File: src/rtl/ctrl_pkg.sv
// Shared types and constants for the multicycle controller: state encoding, opcodes,
// ALU operation codes and the bundled control-output record.
package ctrl_pkg;

  typedef enum logic [2:0] {
    StFetchHi = 3'd0,
    StFetchLo = 3'd1,
    StDecode  = 3'd2,
    StExecRd  = 3'd3,
    StExecWr  = 3'd4,
    StHalt    = 3'd5
  } state_t;

  // Opcodes 8-14 are unassigned and execute as NOP.
  typedef enum logic [3:0] {
    OpLda = 4'h0,
    OpSta = 4'h1,
    OpAdd = 4'h2,
    OpSub = 4'h3,
    OpAnd = 4'h4,
    OpNot = 4'h5,
    OpJmp = 4'h6,
    OpJz  = 4'h7,
    OpHlt = 4'hF
  } opcode_t;

  localparam logic [2:0] AluPass = 3'd0;
  localparam logic [2:0] AluAdd  = 3'd1;
  localparam logic [2:0] AluSub  = 3'd2;
  localparam logic [2:0] AluAnd  = 3'd3;
  localparam logic [2:0] AluNot  = 3'd4;

  typedef struct packed {
    logic       mem_rd;
    logic       mem_wr;
    logic       ir_hi_ld;
    logic       ir_lo_ld;
    logic       pc_ld;
    logic       pc_sel_inc;
    logic       pc_sel_ir;
    logic       adr_sel_pc;
    logic       adr_sel_ir;
    logic       acc_ld;
    logic       acc_sel_mem;
    logic       acc_sel_alu;
    logic [2:0] alu_op;
    logic       halted;
  } ctrl_out_t;

  typedef struct packed {
    state_t     next_state;
    logic       pc_ld;
    logic       pc_sel_ir;
    logic       acc_ld;
    logic       acc_sel_alu;
    logic [2:0] alu_op;
  } dec_out_t;

  function automatic logic [2:0] alu_op_for(input logic [3:0] opcode);
    case (opcode)
      OpAdd:   return AluAdd;
      OpSub:   return AluSub;
      OpAnd:   return AluAnd;
      OpNot:   return AluNot;
      default: return AluPass;
    endcase
  endfunction

endpackage

File: src/rtl/ctrl_decoder.sv
// Combinational decode of opcode and acc_zero into the next state and the
// outputs asserted during the DECODE cycle.
module ctrl_decoder
  import ctrl_pkg::*;
(
  input  logic [3:0] opcode,
  input  logic       acc_zero,
  output dec_out_t   dec
);

  always_comb begin
    dec            = '0;
    dec.next_state = StFetchHi;
    case (opcode)
      OpLda, OpAdd, OpSub, OpAnd: dec.next_state = StExecRd;
      OpSta:                      dec.next_state = StExecWr;
      OpNot: begin
        dec.acc_ld      = 1'b1;
        dec.acc_sel_alu = 1'b1;
        dec.alu_op      = AluNot;
      end
      OpJmp: begin
        dec.pc_ld     = 1'b1;
        dec.pc_sel_ir = 1'b1;
      end
      OpJz: begin
        dec.pc_ld     = acc_zero;
        dec.pc_sel_ir = acc_zero;
      end
      OpHlt:   dec.next_state = StHalt;
      default: ;
    endcase
  end

endmodule

File: src/rtl/multicycle_controller.sv
// Multicycle control unit: two-byte fetch, decode and ready-handshaked execute,
// driving one-hot datapath selects, register loads, ALU op and memory strobes.
module multicycle_controller
  import ctrl_pkg::*;
(
  input  logic        clk,
  input  logic        rst_n,
  input  logic        mem_ready,
  input  logic        acc_zero,
  output logic        mem_rd,
  output logic        mem_wr,
  output logic        ir_hi_ld,
  output logic        ir_lo_ld,
  input  logic [15:0] ir,
  output logic        pc_ld,
  output logic        pc_sel_inc,
  output logic        pc_sel_ir,
  output logic        adr_sel_pc,
  output logic        adr_sel_ir,
  output logic        acc_ld,
  output logic        acc_sel_mem,
  output logic        acc_sel_alu,
  output logic [2:0]  alu_op,
  output logic        halted
);

  state_t    state_q, state_d;
  dec_out_t  dec;
  ctrl_out_t ctl, ctl_gated;
  logic      unused_ir;

  assign unused_ir = ^ir[11:0];

  ctrl_decoder u_decoder (
    .opcode   (ir[15:12]),
    .acc_zero (acc_zero),
    .dec      (dec)
  );

  always_ff @(posedge clk or negedge rst_n) begin
    if (!rst_n) begin
      state_q <= StFetchHi;
    end else begin
      state_q <= state_d;
    end
  end

  always_comb begin
    state_d = state_q;
    ctl     = '0;
    unique case (state_q)
      StFetchHi, StFetchLo: begin
        ctl.mem_rd     = 1'b1;
        ctl.adr_sel_pc = 1'b1;
        if (mem_ready) begin
          ctl.ir_hi_ld   = (state_q == StFetchHi);
          ctl.ir_lo_ld   = (state_q == StFetchLo);
          ctl.pc_ld      = 1'b1;
          ctl.pc_sel_inc = 1'b1;
          state_d        = (state_q == StFetchHi) ? StFetchLo : StDecode;
        end
      end
      StDecode: begin
        ctl.pc_ld       = dec.pc_ld;
        ctl.pc_sel_ir   = dec.pc_sel_ir;
        ctl.acc_ld      = dec.acc_ld;
        ctl.acc_sel_alu = dec.acc_sel_alu;
        ctl.alu_op      = dec.alu_op;
        state_d         = dec.next_state;
      end
      StExecRd: begin
        ctl.mem_rd     = 1'b1;
        ctl.adr_sel_ir = 1'b1;
        if (mem_ready) begin
          ctl.acc_ld = 1'b1;
          if (ir[15:12] == OpLda) begin
            ctl.acc_sel_mem = 1'b1;
          end else begin
            ctl.acc_sel_alu = 1'b1;
            ctl.alu_op      = alu_op_for(ir[15:12]);
          end
          state_d = StFetchHi;
        end
      end
      StExecWr: begin
        ctl.mem_wr     = 1'b1;
        ctl.adr_sel_ir = 1'b1;
        if (mem_ready) state_d = StFetchHi;
      end
      StHalt:  ctl.halted = 1'b1;
      default: state_d = StFetchHi;
    endcase
  end

  // Reset gates every output combinationally so an in-flight access aborts at once.
  assign ctl_gated = rst_n ? ctl : '0;

  assign mem_rd      = ctl_gated.mem_rd;
  assign mem_wr      = ctl_gated.mem_wr;
  assign ir_hi_ld    = ctl_gated.ir_hi_ld;
  assign ir_lo_ld    = ctl_gated.ir_lo_ld;
  assign pc_ld       = ctl_gated.pc_ld;
  assign pc_sel_inc  = ctl_gated.pc_sel_inc;
  assign pc_sel_ir   = ctl_gated.pc_sel_ir;
  assign adr_sel_pc  = ctl_gated.adr_sel_pc;
  assign adr_sel_ir  = ctl_gated.adr_sel_ir;
  assign acc_ld      = ctl_gated.acc_ld;
  assign acc_sel_mem = ctl_gated.acc_sel_mem;
  assign acc_sel_alu = ctl_gated.acc_sel_alu;
  assign alu_op      = ctl_gated.alu_op;
  assign halted      = ctl_gated.halted;

endmodule
File: config.mk
export PLATFORM = asap7
export DESIGN_NAME = multicycle_controller
export DESIGN_NICKNAME = d
export VERILOG_FILES = /design/src/rtl/ctrl_pkg.sv /design/src/rtl/ctrl_decoder.sv /design/src/rtl/multicycle_controller.sv
export SDC_FILE = /design/constraint.sdc
export NUM_CORES = 1
export LEC_CHECK = 0
export BUFFER_PORTS_ARGS = -buffer_cell BUFx4_ASAP7_75t_R
export CORE_MARGIN = 3
export CORE_UTILIZATION = 43
export CORNER = BC
export DETAILED_ROUTE_END_ITERATION = 12
export HOLD_SLACK_MARGIN = 2.0
export PLACE_DENSITY = 0.8
export SYNTH_ARGS = -nofsm -noshare
export SYNTH_HDL_FRONTEND = slang
export SYNTH_SLANG_ARGS = --single-unit
File: constraint.sdc
# times in ps, capacitances in fF
create_clock -name clk -period 160 [get_ports clk]
set_input_delay 0 -clock clk [delete_from_list [all_inputs] [get_ports clk]]
set_output_delay 0 -clock clk [all_outputs]
set_load 1 [all_outputs]
-- Yosys cells after proc, flatten, opt, wreduce, memory -nomap -nowiden
Index checks and enable logic that the tools add are counted.
- equality and inequality tests: 15
- muxes and demuxes: 25
- bitwise gates (word level): 1
- reduce and logical (&&, ||, !) cells: 7
- operator list (operator ; number):
    3-bit case mux with 4 select lines ; 2
    4-bit by 3-bit equality test with 1-bit output (second input constant) ; 4
    16-bit 2-to-1 mux ; 1
    1-bit 2-to-1 mux ; 9
    3-bit case mux with 3 select lines ; 1
    4-bit by 2-bit equality test with 1-bit output (second input constant) ; 2
    4-bit 2-to-1 mux ; 2
    4-bit case mux with 2 select lines ; 1
    3-bit by 2-bit equality test with 1-bit output (second input constant) ; 2
    3-bit equality test (second input constant) ; 2
    3-bit 2-to-1 mux ; 2
    6-bit 2-to-1 mux ; 1
    5-bit 2-to-1 mux ; 1
    4-bit by 1-bit equality test with 1-bit output (second input constant) ; 1
    4-bit equality test (second input constant) ; 1
    4-bit logical NOT ; 1
    2-bit 2-to-1 mux ; 2
    1-bit case mux with 2 select lines ; 2
    2-bit case mux with 2 select lines ; 1
    2-bit OR reduction ; 2
    4-bit OR reduction ; 1
    3-bit by 1-bit equality test with 1-bit output (second input constant) ; 1
    3-bit logical NOT ; 1
    3-bit AND reduction ; 1
    other kinds (4) ; 4
- register bits: 3
- input port bits: 20
- output and inout bits: 16

-- Depth between registers and ports, before layout
Gate-level depths: netlist of the first run.
- depth in word-level cells: 6
- depth in mapped cells: 5

-- By module
A second synthesis of the first run with hierarchy kept.
- cells, all modules: 80
- area, all modules: 9.010 um^2
- by module, submodules not included (module ; instances ; cells an instance ; area an instance (um^2)):
    multicycle_controller ; 1 ; 57 ; 6.736
    ctrl_decoder ; 1 ; 23 ; 2.274

-- Least setup slack after synthesis of the first run
Ideal clock, no wire load.
- path kind: register to output
- start point: register state_q[0]
- end point: output port acc_sel_mem
- arrival time: 131.0 ps
- required time: 160.0 ps
- path slack: 29.0 ps
- stages on the path, launching flop included: 5
- cells stage by stage: DFFASRHQNx1 > BUFx6f > INVx2 > AND5x2 > AND5x2
- longest elaborated chain between the ends: 3
- RTL lines (element ; line ; text):
    from (decl) ; multicycle_controller.sv:27 ; state_t state_q, state_d;
    from (signal assigned) ; multicycle_controller.sv:42 ; state_q <= StFetchHi;
    from (signal assigned) ; multicycle_controller.sv:44 ; state_q <= state_d;
    3-bit by 2-bit equality test with 1-bit output ; multicycle_controller.sv:51 ; unique case (state_q)
    1-bit 2-to-1 mux ; multicycle_controller.sv:51 ;
    16-bit 2-to-1 mux ; multicycle_controller.sv:96 ; assign ctl_gated = rst_n ? ctl : '0;
    to (decl) ; multicycle_controller.sv:21 ; output logic acc_sel_mem,
Every way passes these cells.

-- Worst setup path in the final report of the first run
- start point: register state_q[1]
- end point: output port pc_ld
- longest elaborated chain between the ends: 4
- RTL lines (element ; line ; text):
    3-bit by 1-bit equality test with 1-bit output / 3-bit logical NOT (equally long branches) ; multicycle_controller.sv:51 ;
    2-bit OR reduction ; multicycle_controller.sv:51 ;
    1-bit case mux with 2 select lines * ; multicycle_controller.sv:51 ;
    16-bit 2-to-1 mux * ; multicycle_controller.sv:96 ;
    to (decl) ; multicycle_controller.sv:15 ; output logic pc_ld,
Mark *: on every way between the ends. The rest lies on a longest branch, timed or not.

==> results of run 1 <==
cell usage after synthesis, drive strengths merged:
library cell / number / area share
DFFASRHQN: 3 / 0.16
AND2: 3 / 0.036
TIEHI: 1 / 0.0061
AND3: 9 / 0.13
AND5: 2 / 0.081
OA211: 4 / 0.065
AND4: 8 / 0.12
AO21: 6 / 0.073
AOI21: 1 / 0.016
OA21: 3 / 0.042
XOR2: 1 / 0.022
INV: 7 / 0.053
NAND2: 1 / 0.012
NOR2: 2 / 0.024
OR3: 1 / 0.012
OR4: 1 / 0.014
AO32: 1 / 0.016
BUF: 7 / 0.11
OR2: 2 / 0.024
layer usage:
metal  part of all wire  track usage
M2                 0.34       0.0438
M3                 0.38       0.0339
M4                 0.16       0.0140
M5                 0.12       0.0198
M6                    0            0
M7                    0            0
path summary, 6_finish.rpt:
kind                                  from          to  slack, ps  cells after the start
worst max-delay path            state_q[1]       pc_ld         -4                      5
worst min-delay path                 rst_n  state_q[0]          3                      3
worst max register to register  state_q[0]  state_q[0]         16                      5
worst min register to register  state_q[1]  state_q[2]         77                      2
max in group asynchronous            rst_n  state_q[1]        144                      3
min in group clk                 mem_ready  state_q[2]          8                      3
worst max-delay path, stage by stage, from the launching register on:
cell and delay [ps]:
DFFASRHQNx1 53, INVx5 12, AND3x4 21, AND4x2 26, OR2x2 15, BUFx6f 11
layout by cell type (no fill, tap or decap), drive strengths merged:
cell type	n
DFFASRHQN	3
AND2	3
NAND2	1
OA21	3
BUF	35
NOR2	2
INV	7
AND3	9
AO32	1
TIEHI	3
AO21	6
XOR2	1
OA211	4
OR4	1
AOI21	1
OR2	2
AND4	8
AND5	2
OR3	1
cell type report:
type                    instances  area (um2)
well taps                      28       0.816
tie cells                       3       0.131
fillers                        92        4.43
clock buffers                   4       0.292
flip-flops and latches          3        1.14
repair buffers                 31        3.22
multi-input cells              45        4.90
inverters                       7       0.379
power by group through the flow:
stage	Sequential, W	Clock [W]	Combinational, W
6_report	0.0000584	0.0000461	0.000223
5_1_grt	0.0000591	0.0000478	0.000232
4_1_cts	0.0000584	0.0000462	0.000224
3_5_place_dp	0.0000636	0	0.000199
3_3_place_gp	0.0000636	0	0.000199
2_1_floorplan	0.0000467	0	0.000176
cells by family after synthesis:
group / Yosys count
and+or+nand+nor: 29
AOI/OAI and AO/OA: 15
buffers and inverters: 14
DFF: 3
xor gates and xnor gates: 1
other: 1
what timing repair did:
item | CTS | global route
endpoints found under the setup margin | 8 | 7
gates cloned | 0 | 0
endpoints found under the hold margin | 3 | 0
pin swaps | 5 | 3
setup buffers | 3 | 0
resized for setup | 7 | 3
hold buffers | 2 | 0
metrics by stage:
stage	utilization	power, W	setup slack [ps]	cells	hold WS (ps)
after detailed placement	0.651	0.000263	11.4	112	6.48
after floorplan	-	0.000223	29.0	65	-16.9
final	0.710	0.000327	-4.39	121	3.26
after CTS	0.706	0.000329	-4.99	121	2.70
after global placement	0.651	0.000262	12.1	112	6.25
after global routing	0.710	0.000339	-7.96	121	4.68
==> results.tsv, run 1 <==
metric	value	unit
p_int	0.000202	W
die_h	10.1	um
wl_m2	64	um
cts.sinks	3	
grt.total_usage	0.0222	
slew_headroom	0.861	
grt_pass1_wl	289	um
p_clk_frac	0.141	
cp.required	160	ps
post-route-drc-count	0	
peakVddDrop	8860	uV
p_leak	7.22	nW
synth_fa_ha_area_frac	0	
finalWorstSetupSlack	-4.39	ps
setup_viol	5	
cts_buffers	3	
ys_seq_area_frac	0.158	
wl_m4	30	um
worst_setup_path_start_kind	flip-flop	
regMostFlops	state_q	
clk_latency	25	ps
skew	0.746	ps
drt_iter0_markers	3	
io_pins	36	
maxCapViolations	0	
root_buffer	BUFx2	
cts_max_level	1	
syn_inst	63	
synth-seq-cells	3	
failed_checks	setup timing	
pwr-share-seq	0.178	
hold_path.class	in -> async	
portBuffers	23	
critPathCaptureType	primary output	
status	finished with violations	
floorplan.initialDensity	0.471	
overflow	0	
comb_power_share	0.681	
area_growth	50.7	%
route.m3.wl	73	um
dp_hpwl	167	um
powerDensity	30100	mW/mm2
clkTransAtPathRegs	7	ps
top_regs	state_q: 3 flops	
fin_nets	114	
fmax	6080	MHz
yosysUniqueCellTypes	25	
p_switching	0.000125	W
synth_comb_area_leader	simple AND/OR/NAND/NOR gates	
stdcell_area	10.9	um2
dpl-instance-area	9.97	um2
grt_pass1_vias	635	
worst_pin_slew	44.5	ps
die_w	10.1	um
path_max_fanout	5	
syn_area	7.22	um2
drtPass1Iterations	2	
path_class	reg -> out	
fin_crit_sh	1.03	
coreArea	15.3	um2
timing.setup.tns	-10.5	ps
rsz0062_at_grt	true	
cp_data_arrival_time	164	ps
drive_gt1_frac	0.581	
largest_register_ff_count	3	
p_sw_frac	0.383	
maxSlewViolCount	0	
clockBufferDepth	2	
layout_min_cycle_time	164	ps
rows	14	
grt_max_degree	11	
synthSimpleGateAreaFrac	0.444	
die_area	102	um2
synth-compound-area-share	0.212	
diodes	0	
hold_viol_final	0	
vias_per_cell	5.45	
vias	659	
cts_tree	built	
place_congestion	0.466	
wl	191	um
postSynthAreaPerCell	0.115	um2
post_drt_wl_per_cell	1.58	um
ant_nets	0	
synth_xor_area_frac	0.0222	
yosys_warnings	1	
Note: power is estimated with default switching activity, not from simulation.
==> inputs of run 2 (changes only) <==
--- a/config.mk
+++ b/config.mk
@@ -5,9 +5,10 @@
 export SDC_FILE = /design/constraint.sdc
 export NUM_CORES = 1
 export LEC_CHECK = 0
+export ABC_AREA = 1
 export BUFFER_PORTS_ARGS = -buffer_cell BUFx4_ASAP7_75t_R
 export CORE_MARGIN = 3
-export CORE_UTILIZATION = 43
+export CORE_UTILIZATION = 46
 export CORNER = BC
 export DETAILED_ROUTE_END_ITERATION = 12
 export HOLD_SLACK_MARGIN = 2.0
==> results.tsv, run 2 <==
metric	value	unit	change
cp_data_arrival_time	167	ps	was 164 ps
grt_pass1_vias	774		was 635
wl_m2	89	um	was 64 um
fin_crit_sh	1.04		was 1.03
yosysMostFrequentCell	AND3x1		unchanged
hold_viol_final	0		unchanged
clockBufferDepth	2		unchanged
rsz0062_at_grt	true		unchanged
timing.setup.tns	-33.9	ps	was -10.5 ps
largest_register_ff_count	3		unchanged
path_max_fanout	4		was 5
holdPathStages	4		
finalWorstSetupSlack	-6.59	ps	was -4.39 ps
synth_area_leader_cell	DFFASRHQNx1		unchanged
status	finished with violations		unchanged
r2r_cells	7		was 5
p_int	0.0000666	W	was 0.000202 W
top_layer	M5		unchanged
route.m3.wl	103	um	was 73 um
grt_max_degree	8		was 11
post_drt_wl_per_cell	1.53	um	was 1.58 um
maxSlewViolCount	0		unchanged
ys_seq_area_frac	0.129		was 0.158
p_clk_frac	0.482		was 0.141
ys.flop_type	DFFASRHQNx1		unchanged
root_buffer	BUFx2		unchanged
grt.total_usage	0.0266		was 0.0222
rr_endpoint	state_q[0]		unchanged
synth_area_leaders	DFFASRHQNx1, AND3x1, NAND2x1, AOI21x1, NOR2x1		was DFFASRHQNx1, AND4x1, AND3x1, AND5x2, AO21x1
cp.required	160	ps	about the same
layout_common_cells	BUFx4, NAND2x1, AND3x1, BUFx3, INVx1		was BUFx4, AND3x1, AND4x1
wl	230	um	was 191 um
yosys_warnings	1		unchanged
r2r-start	state_q[1]		was state_q[0]
fmax	6000	MHz	was 6080 MHz
synth_common_cells	AND3x1, NAND2x1, INVx1		was AND3x1, AND4x1, AO21x1
skew	0.727	ps	was 0.746 ps
ant_nets	0		unchanged
regMostFlops	state_q		unchanged
die_area	108	um2	was 102 um2
synth_top_cell_area_share	0.129		was 0.158
postSynthAreaPerCell	0.111	um2	was 0.115 um2
overflow	0		unchanged
wl_m4	24	um	was 30 um
clkTransAtPathRegs	7	ps	about the same
p_sw_frac	0.327		was 0.383
p_switching	0.0000324	W	was 0.000125 W
hp-start	ir[12]		
diodes	0		unchanged
comb_power_share	0.302		was 0.681
hold_ws	10.7	ps	was 3.26 ps
worst_setup_path_start_kind	flip-flop		unchanged
place_congestion	0.496		was 0.466
clk_latency	25	ps	about the same
ff2ff_setup_slack	-5	ps	was 16 ps
post-route-drc-count	0		unchanged
vias_per_cell	5.20		was 5.45
pwr-share-seq	0.216		was 0.178
coreArea	17.5	um2	was 15.3 um2
critPathLaunch	state_q[1]		unchanged
hold_path.class	in -> reg		was in -> async
whs_endpoint	state_q[2]		
floorplan.initialDensity	0.503		was 0.471
drt_iter0_markers	9		was 3
p_leak	10.8	nW	was 7.22 nW
critPathCaptureType	primary output		unchanged
powerDensity	7220	mW/mm2	was 30100 mW/mm2
cts_tree	built		unchanged
dp_hpwl	193	um	was 167 um
layout_commonest_cell	BUFx4		unchanged
grt_pass1_wl	374	um	was 289 um
die_h	10.4	um	was 10.1 um
failed_checks	setup timing		unchanged
vias	780		was 659
fillCellCount	87		was 92
portBuffers	23		unchanged
rows	15		was 14
pre_cts_slack	2.62	ps	was 11.4 ps
drive_gt1_frac	0.525		was 0.581
cts_buffers	3		unchanged
yosysUniqueCellTypes	27		was 25
slew_headroom	0.883		was 0.861
syn_area	8.81	um2	was 7.22 um2
worst_pin_slew	37.3	ps	was 44.5 ps
area_growth	55.6	%	was 50.7%
die_w	10.4	um	was 10.1 um
synth-seq-cells	3		unchanged
post-route-util	0.783		was 0.710
fin_nets	141		was 114
top_regs	state_q: 3 flops		unchanged
layout_min_cycle_time	167	ps	was 164 ps
io_pins	36		unchanged
total_power	0.0000990	W	was 0.000327 W
setup_viol	8		was 5
async_flop_share	1.00		unchanged
cts_max_level	1		unchanged
drtPass1Iterations	2		unchanged
cts.sinks	3		unchanged
syn_inst	79		was 63
path_class	reg -> out		unchanged
maxCapViolations	0		unchanged
peakVddDrop	4060	uV	was 8860 uV
## run 2: what timing repair did
item | in CTS | in global routing
hold buffers | 3 | 0
endpoints found under the setup margin | 8 | 11
pin swaps | 3 | 3
endpoints found under the hold margin | 3 | 0
setup buffers | 9 | 0
resized for setup | 11 | 3
## run 2: worst max-delay path by stage
stage,to,cells after the start
4_1_cts,acc_sel_alu,6
6_report,acc_ld,6
5_1_grt,acc_ld,6
2_1_floorplan,state_q[2],5
3_3_place_gp,pc_ld,6
3_5_place_dp,pc_ld,6
## run 2: routing by layer
| layer | global-route usage | vias to the layer above |
|---|---|---|
| M7 | 0 | - |
| M4 | 0.0121 | 12 |
| M2 | 0.0548 | 390 |
| M1 | - | 333 |
| M5 | 0.0126 | 0 |
| M6 | 0 | 0 |
| M3 | 0.0501 | 45 |
## run 2: final cells by class
type / count / area [um2] / area share
clock buffer: 4 / 0.292 / 0.0213
timing repair buffer: 38 / 3.89 / 0.284
sequential: 3 / 1.14 / 0.0830
tap: 30 / 0.875 / 0.0638
tie: 3 / 0.131 / 0.00957
inverter: 12 / 0.671 / 0.0489
multi-input combinational: 60 / 6.71 / 0.489
## run 2: kinds of logic after synthesis
family / count (synthesis) / share of synthesized area
buffers and inverters: 15 / 0.126
other: 1 / 0.00497
AOI/OAI and AO/OA: 13 / 0.169
DFF: 3 / 0.129
and+or+nand+nor: 47 / 0.571
## run 2: metrics by stage
step,instances,cell area (um2)
final,150,13.7
after global routing,150,13.7
after CTS,150,13.6
after detailed placement,134,12.0
after global placement,134,12.0
after floorplan,81,8.89
## run 2: critical path, cell delays in order (launching register included)
cell and delay, ps:
DFFASRHQNx1 52, INVx5 12, NAND3x2 10, BUFx3 15, OR3x1 25, AOI21x1 12, BUFx4f 14
## run 2: power by group through the flow
stage	combinational [W]	sequential [W]	clock, W
CTS	0.0000298	0.0000214	0.0000473
global placement	0.0000277	0.0000217	0
detailed placement	0.0000281	0.0000217	0
finish	0.0000299	0.0000214	0.0000477
global route	0.0000313	0.0000214	0.0000496
floorplan	0.0000158	0.0000217	0
